File: src/rtl/aes_inv_key_schedule.sv
// Iterative AES-128 inverse key schedule: expands forward to round 10, then emits round keys 10..0.
// Optional build macro AES_EQINV_KEY_EN: rounds 1..9 are output through InvMixColumns (equivalent inverse cipher).
module aes_sbox (
  input  logic [7:0] a_i,
  output logic [7:0] y_o
);
  function automatic logic [7:0] gf_mul(input logic [7:0] a, input logic [7:0] b);
    logic [7:0] p;
    logic [7:0] x;
    p = 8'h00;
    x = a;
    for (int i = 0; i < 8; i++) begin
      if (b[i]) p = p ^ x;
      x = {x[6:0], 1'b0} ^ (x[7] ? 8'h1b : 8'h00);
    end
    return p;
  endfunction

  logic [7:0] sq;
  logic [7:0] inv;

  // Multiplicative inverse as a^254 (maps 0 to 0), followed by the affine transform.
  always_comb begin
    sq  = a_i;
    inv = 8'h01;
    for (int i = 1; i < 8; i++) begin
      sq  = gf_mul(sq, sq);
      inv = gf_mul(inv, sq);
    end
    y_o = inv ^ {inv[6:0], inv[7]} ^ {inv[5:0], inv[7:6]} ^
          {inv[4:0], inv[7:5]} ^ {inv[3:0], inv[7:4]} ^ 8'h63;
  end
endmodule

module aes_inv_key_schedule (
  input  logic         clk,
  input  logic         reset,
  input  logic         start,
  input  logic [127:0] key_in,
  input  logic         key_ready,
  output logic [127:0] key_out,
  output logic         key_valid,
  output logic [3:0]   round_idx,
  output logic         busy,
  output logic         done,
  output logic [1:0]   dbg_state_o
);
  // Handshake: a key transfers on any rising edge where key_valid && key_ready;
  // while key_valid=1 and key_ready=0, key_out and round_idx are held.
  typedef enum logic [1:0] {S_IDLE, S_FWD, S_EMIT} state_t;

  state_t       state_q, state_d;
  logic [127:0] w_q, w_d;
  logic [3:0]   r_q, r_d;
  logic         done_q, done_d;

  logic [31:0]  w0, w1, w2, w3, w3_inv;
  logic [31:0]  sbox_in, rot, sub, rcon_word;
  logic [3:0]   rcon_idx;
  logic [127:0] fwd_next, inv_next;

  function automatic logic [7:0] rcon(input logic [3:0] r);
    case (r)
      4'd1:    return 8'h01;
      4'd2:    return 8'h02;
      4'd3:    return 8'h04;
      4'd4:    return 8'h08;
      4'd5:    return 8'h10;
      4'd6:    return 8'h20;
      4'd7:    return 8'h40;
      4'd8:    return 8'h80;
      4'd9:    return 8'h1b;
      4'd10:   return 8'h36;
      default: return 8'h00;
    endcase
  endfunction

  assign w0 = w_q[127:96];
  assign w1 = w_q[95:64];
  assign w2 = w_q[63:32];
  assign w3 = w_q[31:0];
  assign w3_inv = w3 ^ w2;

  // Shared S-box bank: forward step substitutes old w3, inverse step the recovered w3.
  assign sbox_in   = (state_q == S_EMIT) ? w3_inv : w3;
  assign rot       = {sbox_in[23:0], sbox_in[31:24]};
  assign rcon_idx  = (state_q == S_EMIT) ? r_q : r_q + 4'd1;
  assign rcon_word = {rcon(rcon_idx), 24'h000000};

  for (genvar g = 0; g < 4; g++) begin : g_sbox
    aes_sbox u_sbox (.a_i(rot[8*g +: 8]), .y_o(sub[8*g +: 8]));
  end

  always_comb begin
    logic [31:0] f0, f1, f2, f3;
    f0 = w0 ^ sub ^ rcon_word;
    f1 = w1 ^ f0;
    f2 = w2 ^ f1;
    f3 = w3 ^ f2;
    fwd_next = {f0, f1, f2, f3};
    inv_next = {w0 ^ sub ^ rcon_word, w1 ^ w0, w2 ^ w1, w3_inv};
  end

  always_comb begin
    state_d = state_q;
    w_d     = w_q;
    r_d     = r_q;
    done_d  = 1'b0;
    case (state_q)
      S_IDLE: begin
        if (start) begin
          w_d     = key_in;
          r_d     = 4'd0;
          state_d = S_FWD;
        end
      end
      S_FWD: begin
        w_d = fwd_next;
        r_d = r_q + 4'd1;
        if (r_q == 4'd9) state_d = S_EMIT;
      end
      S_EMIT: begin
        if (key_ready) begin
          if (r_q != 4'd0) begin
            w_d = inv_next;
            r_d = r_q - 4'd1;
          end else begin
            state_d = S_IDLE;
            done_d  = 1'b1;
          end
        end
      end
      default: state_d = S_IDLE;
    endcase
  end

  always_ff @(posedge clk) begin
    if (reset) begin
      state_q <= S_IDLE;
      w_q     <= '0;
      r_q     <= '0;
      done_q  <= 1'b0;
    end else begin
      state_q <= state_d;
      w_q     <= w_d;
      r_q     <= r_d;
      done_q  <= done_d;
    end
  end

`ifdef AES_EQINV_KEY_EN
  function automatic logic [7:0] xt(input logic [7:0] a);
    return {a[6:0], 1'b0} ^ (a[7] ? 8'h1b : 8'h00);
  endfunction

  function automatic logic [31:0] inv_mix_col(input logic [31:0] c);
    logic [7:0] a [4];
    logic [7:0] m9 [4];
    logic [7:0] mb [4];
    logic [7:0] md [4];
    logic [7:0] me [4];
    logic [7:0] x2, x4, x8;
    for (int i = 0; i < 4; i++) begin
      a[i]  = c[31-8*i -: 8];
      x2    = xt(a[i]);
      x4    = xt(x2);
      x8    = xt(x4);
      m9[i] = x8 ^ a[i];
      mb[i] = x8 ^ x2 ^ a[i];
      md[i] = x8 ^ x4 ^ a[i];
      me[i] = x8 ^ x4 ^ x2;
    end
    return {me[0] ^ mb[1] ^ md[2] ^ m9[3],
            m9[0] ^ me[1] ^ mb[2] ^ md[3],
            md[0] ^ m9[1] ^ me[2] ^ mb[3],
            mb[0] ^ md[1] ^ m9[2] ^ me[3]};
  endfunction

  // Only the presented key is transformed; the stored schedule stays raw.
  always_comb begin
    key_out = '0;
    if (state_q == S_EMIT) begin
      if (r_q != 4'd0 && r_q != 4'd10)
        key_out = {inv_mix_col(w0), inv_mix_col(w1), inv_mix_col(w2), inv_mix_col(w3)};
      else
        key_out = w_q;
    end
  end
`else
  assign key_out = (state_q == S_EMIT) ? w_q : '0;
`endif

  assign key_valid   = (state_q == S_EMIT);
  assign round_idx   = (state_q == S_EMIT) ? r_q : 4'd0;
  assign busy        = (state_q != S_IDLE);
  assign done        = done_q;
  assign dbg_state_o = state_q;
endmodule
File: config.mk
export PLATFORM = asap7
export DESIGN_NAME = aes_inv_key_schedule
export DESIGN_NICKNAME = d
export VERILOG_FILES = /design/src/rtl/aes_inv_key_schedule.sv
export SDC_FILE = /design/constraint.sdc
export NUM_CORES = 2
export LEC_CHECK = 0
export ABC_AREA = 1
export BUFFER_PORTS_ARGS = -buffer_cell BUFx2_ASAP7_75t_R
export CORE_ASPECT_RATIO = 1.1
export CORE_MARGIN = 0.75
export CORE_UTILIZATION = 65
export CORNER = TC
export CTS_BUF_LIST = BUFx4_ASAP7_75t_R BUFx8_ASAP7_75t_R
export DETAILED_ROUTE_END_ITERATION = 12
export GPL_TIMING_DRIVEN = 0
export PLACE_DENSITY = 0.85
export SLEW_MARGIN = 20
export SYNTH_ARGS = -nofsm -noshare
export SYNTH_HDL_FRONTEND = slang
export SYNTH_SLANG_ARGS = --single-unit
File: constraint.sdc
# times in ps, capacitances in fF
create_clock -name clk -period 2630 [get_ports clk]
set_input_delay 526 -clock clk [delete_from_list [all_inputs] [get_ports clk]]
set_output_delay 526 -clock clk [all_outputs]
set_load 1 [all_outputs]
Word level (Yosys, flattened, before mapping)
Memories as Yosys holds them, arrays and structs flattened. Index checks and enable logic that the tools add are counted.

Register bits after elaboration: 135. Latch bits: 0. Memory bits (writable): 0. ROM bits: 128. Output and inout port bits: 137. Logic and storage cells: 1638. Memories kept: 1.

Add/sub/neg operators: 2. Multipliers: 0. Div/mod/pow operators: 0. Order comparisons: 0. Equal/unequal tests: 8. Shifts and indexed selects: 0. Mux-type cells: 830. Bitwise operators: 786. Reductions and logical operators: 7.

Memories: (no name shown) (words 16, width 8, rd ports 1, clocked after memory_dff 0, write ports 0, line 63) `case (r)`.

Operators with widths (number): $xor 8x8->8 (744); $mux 8 (420); $mux 5 (368); $mux 128 (4); $pmux 128 s3 (1); $xor 32x32->32 (8); $mux 4 (9); $mux 32 (1); $mux 7 (4); $not 1->1 const A (28); $mux 6 (4); $mux 2 (8); $not 4->4 (4); $mux 3 (4); $pmux 4 s3 (1); $ne 2x2->1 const B (4); $reduce_and 4->1 (2); $pmux 2 s3 (1); $mux 1 (5); $add 4x1->4 const B (1); $eq 4x4->1 const B (1); $reduce_bool 4->1 (1); $sub 4x1->4 const B (1); $reduce_bool 3->1 (1); other kinds (7) (8).

Depth between registers and ports, before layout
Word-level depth: 140. Gate-level depth with buffers: 85.

Cells and area by module
Synthesis repeated with hierarchy kept, for this count alone.

Cells, all modules: 13437. Area, all modules: 1507.732 µm².

Modules (own cells, without submodules): aes_sbox (times used 4, cells each 3003, area each 334.626 µm², sequential area each 0.000 µm²); aes_inv_key_schedule (times used 1, cells each 1425, area each 169.230 µm², sequential area each 39.366 µm²).

Worst setup path before layout
OpenSTA, ideal clock, no wires.

Path kind: register -> register. From: register state_q[0] (netlist: dbg_state_o[0]). To: register w_q[35]. Library setup time: 17.5 ps. Arrival time: 2063.1 ps. Required time: 2612.5 ps. Slack: 549.4 ps. Stages on the path, launching flop included: 68. Clock period less this slack: 2080.6 ps. Cells stage by stage: DFFHQNx1 -> INVx6 -> NOR2x2 -> BUFx6f -> AND2x2 -> INVx2 -> OAI21x1 -> XOR2x2 -> XOR2x2 -> INVx1 -> NAND2x1 -> AND3x2 -> INVx2 -> AOI21x1 -> NOR2x2 -> NAND2x1 -> AOI21x1 -> OAI21x1 -> [32 not listed] -> OAI21x1 -> XNOR2x2 -> NAND2x1 -> NAND3x1 -> NAND2x2 -> OAI21x1 -> NAND2x2 -> NAND2x1 -> AO21x1 -> XNOR2x2 -> XOR2x2 -> XOR2x2 -> INVx2 -> XOR2x2 -> NOR2x1 -> OAI21x1 -> AND3x1 -> OA21x2.

Cells in the longest elaborated chain, start to end: 135. Elaborated cells on any way between the ends: 403. Those cells by class: 5 x eq/ne; 205 x mux; 190 x bitwise; 3 x reduce/logical.

RTL lines: start, declared (line 52) `state_t state_q, state_d;`; start signal, assigned (line 144) `state_q <= state_d;`; $eq 2x2->1 (line 85, 109); $mux 32 (line 85) `assign sbox_in = (state_q == S_EMIT) ? w3_inv : w3;`; $mux 5 (tied with other cells) (line 14) `x = {x[6:0], 1'b0} ^ (x[7] ? 8'h1b : 8'h00);`; $xor 8x8->8, on equally long branches (line 14, 13); $xor 8x8->8 / $mux 8 (equally long branches) (line 13) `if (b[i]) p = p ^ x;`; $mux 8 / $xor 8x8->8 (equally long branches) (line 13); $xor 8x8->8 / $mux 8 (equally long branches) (line 13); $mux 8 / $xor 8x8->8 (equally long branches) (line 13); [116 not listed]; $xor 8x8->8 (line 13); $mux 8 (line 13); $xor 8x8->8 (3 in a row) (line 30) `y_o = inv ^ {inv[6:0], inv[7]} ^ {inv[5:0], inv[7:6]} ^`; $xor 8x8->8 (line 31) `{inv[4:0], inv[7:5]} ^ {inv[3:0], inv[7:4]} ^ 8'h63;`; $xor 32x32->32 (2 in a row) (line 96) `f0 = w0 ^ sub ^ rcon_word;`; $xor 32x32->32 (line 97) `f1 = w1 ^ f0;`; $xor 32x32->32 (line 98) `f2 = w2 ^ f1;`; $pmux 128 s3 (line 109) `case (state_q)`; end signal, assigned (line 145) `w_q <= w_d;`; end, declared (line 53) `logic [127:0] w_q, w_d;`.

Several ways; a longest one is shown, not always the timed one. A chain may end at the register's enable or synchronous reset.

Worst setup path after layout
From: register state_q[0] (netlist: dbg_state_o[0]). To: register w_q[77].

Cells in the longest elaborated chain, start to end: 135. Elaborated cells on any way between the ends: 403. Those cells by class: 5 x eq/ne; 205 x mux; 190 x bitwise; 3 x reduce/logical.

RTL lines (line): $eq 2x2->1 (85, 109); $mux 32 (85); $mux 5 (tied with other cells) (14); $xor 8x8->8, on equally long branches (14, 13); $xor 8x8->8 / $mux 8 (equally long branches) (13); $mux 8 / $xor 8x8->8 (equally long branches) (13); $xor 8x8->8 / $mux 8 (equally long branches) (13); $mux 8 / $xor 8x8->8 (equally long branches) (13); [116 not listed]; $xor 8x8->8 (13); $mux 8 (13); $xor 8x8->8 (3 in a row) (30); $xor 8x8->8 (31); $not 4->4 (no line); $xor 32x32->32 (2 in a row) (96); $xor 32x32->32 (97); $pmux 128 s3 (109).

Several ways; a longest one is shown, not always the timed one.

==> metrics.yaml <==
gr-total-overflow: 0
clock-root-buffer: "BUFx8"
finalMaxSlewViolations: 0
ys.flop_type: "DFFHQNx1"
finalSetupViolCount: 0
finalHoldViolations: 0
first_iter_violations: 1822
synth_area_leaders: "XOR2x2 18%, AOI21x1 15%, OAI21x1 14%, NOR2x1 12%, NAND2x1 12%"
cp_max_fo: 10
min-delay-start: "w_q[27]"
grt_max_degree: 17
crit_top_cell: "AOI21x1"
slew_headroom_pct: 52.15
worstMarginPinSlew_ps: 153.1
synth.most_common_cell: "NOR2x1"
crit_required_ps: 2688
diodes: 0
synth_nets: 13660
fillers: 12650
cp_slowest_stage_delay_ps: 81
status: "complete, no violations"
tritoncts: "built"
r2r-start: "dbg_state_o[0]"
die_h_um: 51.98
yosysSeqAreaShare_pct: 2.614
cts.clk_slew.worst_paths_ps: 20
hpwl_um: 33340
fin_crit_ps: 2386
synth-seq-cells: 135
route.vias.total: 117600
rsz0062_at_grt: "no"
r2r_cells: 74
fin_nets: 13940
die_w_um: 47.39
end_kind: "flip-flop"
critPathLaunchType: "flip-flop"
drt_wl_total_um: 38660
antenna_left: 0
regToRegEndpoint: "w_q[77]"
synth.top_cell.area_share_pct: 18.03
first_pass_iters: 6
grt.total_usage_pct: 18.27
setup.worst_path.class: "reg -> reg"
portBuffers: 267
fmax_mhz: 419.1
ctsHoldBuffers: 0
grt_pass1_vias: 105600
gp_congestion: 0.6821
post_cts_resized: 0
via_per_inst: 8.229
yosys.area.top_type: "XOR2x2"
synthCells: 13520
die_area_um2: 2464
hold_depth: 2
drc_errors: 0
cts_inserted_buffers: 17
synth_common_cells: "2096 x NOR2x1, 2075 x NAND2x1, 1935 x AOI21x1, 1808 x OAI21x1, 1693 x XOR2x2"
htreeDepth: 4
ys_types: 48
rrSetupSlack_ps: 244
hold_path.class: "reg -> reg"
cts_setup_buffers: 0
maxCapViolCount: 0
synth.avg_cell_area_um2: 0.1114
cp_slowest_cell: "DFFHQNx1"
io_pins: 269
clock_latency_ps: 72
coreArea_um2: 2302
synth_area_um2: 1506
grt_pass1_wl_um: 57450
start_util_pct: 65.41
final.setup_skew_ps: 6.746
drive_gt1_share_pct: 25.89
min_to: "w_q[27]"
cp.arrival_ps: 2444
ys_warn_count: 1
wl_per_cell_um: 2.706
final.setup.tns_ps: 0
synthArstFlopShare_pct: 0
rows: 186
clk_path_buf_depth: 2
post-route-period-util_pct: 90.73
cts_sinks: 135
area_growth_pct: 2.531
## how the worst max path moves through the flow
stage / start / to / cells after the start
global placement: dbg_state_o[0] / w_q[75] / 70
CTS: dbg_state_o[0] / w_q[77] / 76
global route: dbg_state_o[0] / w_q[77] / 76
floorplan: dbg_state_o[0] / w_q[35] / 67
detailed placement: dbg_state_o[0] / w_q[77] / 76
finish: dbg_state_o[0] / w_q[77] / 74
## cell usage in the layout, fill, tap and decap left out, types with 48 or more instances in the layout
cell      Yosys  routed
NOR2x1     2096    2096
NAND2x1    2075    2075
AOI21x1    1935    1935
OAI21x1    1808    1808
XOR2x2     1693    1693
INVx1      1023    1023
XNOR2x2     513     513
BUFx2       233     500
NAND3x1     454     454
AO21x1      349     349
AND2x2      194     194
OA21x2      148     148
NOR3x1      143     143
DFFHQNx1    135     135
NAND2x2     134     134
NOR2x2       84      84
AND3x1       82      82
INVx2        70      73
BUFx6f       48      48
## worst max-delay path, delay by kind of cell, from the launching register on
family	cells	cell delay [ps]
flops	1	81
xor+xnor	4	180
buf+inv	12	325
simple gates	29	874
compound gates	29	856
## kinds of logic (layout without fill, tap and decap cells)
| family | after synthesis | after routing | synth area share (%) |
|---|---|---|---|
| AOI/OAI and AO/OA | 4375 | 4375 | 33.33 |
| xor gates and xnor gates | 2230 | 2230 | 23.77 |
| buffers and inverters | 1466 | 1765 | 5.552 |
| DFF | 135 | 135 | 2.614 |
| and+or+nand+nor | 5317 | 5317 | 34.73 |
## metrics by stage
step / hold WS (ps) / cell area (µm²) / setup slack [ps] / std cells / utilization (%)
floorplan: 75.37 / 1506 / 549.4 / 13520 / -
global placement: 79.59 / 1539 / 302.3 / 14260 / 66.85
detailed placement: 80.07 / 1539 / 280.6 / 14260 / 66.85
CTS: 81.02 / 1544 / 281.5 / 14290 / 67.07
global route: 84.04 / 1544 / 160.2 / 14290 / 67.07
finish: 81.47 / 1544 / 243.9 / 14290 / 67.07
## final cells by class
type,instances,area (µm²),area share [%]
Buffer,351,32.89,2.130
Clock buffer,17,2.974,0.1926
Clock inverter,15,2.100,0.1360
Inverter,1115,50.72,3.285
Multi-Input combinational cell,11920,1383,89.57
Sequential cell,135,39.37,2.549
Tap cell,466,13.59,0.8800
Timing Repair Buffer,267,19.46,1.261
## registers in the layout, summed over array words and instances, names as in the netlist
register,cells
w_q,128
r_q,4
dbg_state_o,2
done,1
## routing by layer
metal,up-vias,global-route usage [%],wire (µm)
M1,44910,-,-
M2,63970,37.79,11710
M3,7696,38.66,19270
M4,909,7.391,5985
M5,84,4.298,1519
M6,8,0.2707,126
M7,-,0.1603,41
Power is not shown: default switching activity piles up to over one toggle a cycle in this logic, so the estimate is an artifact.
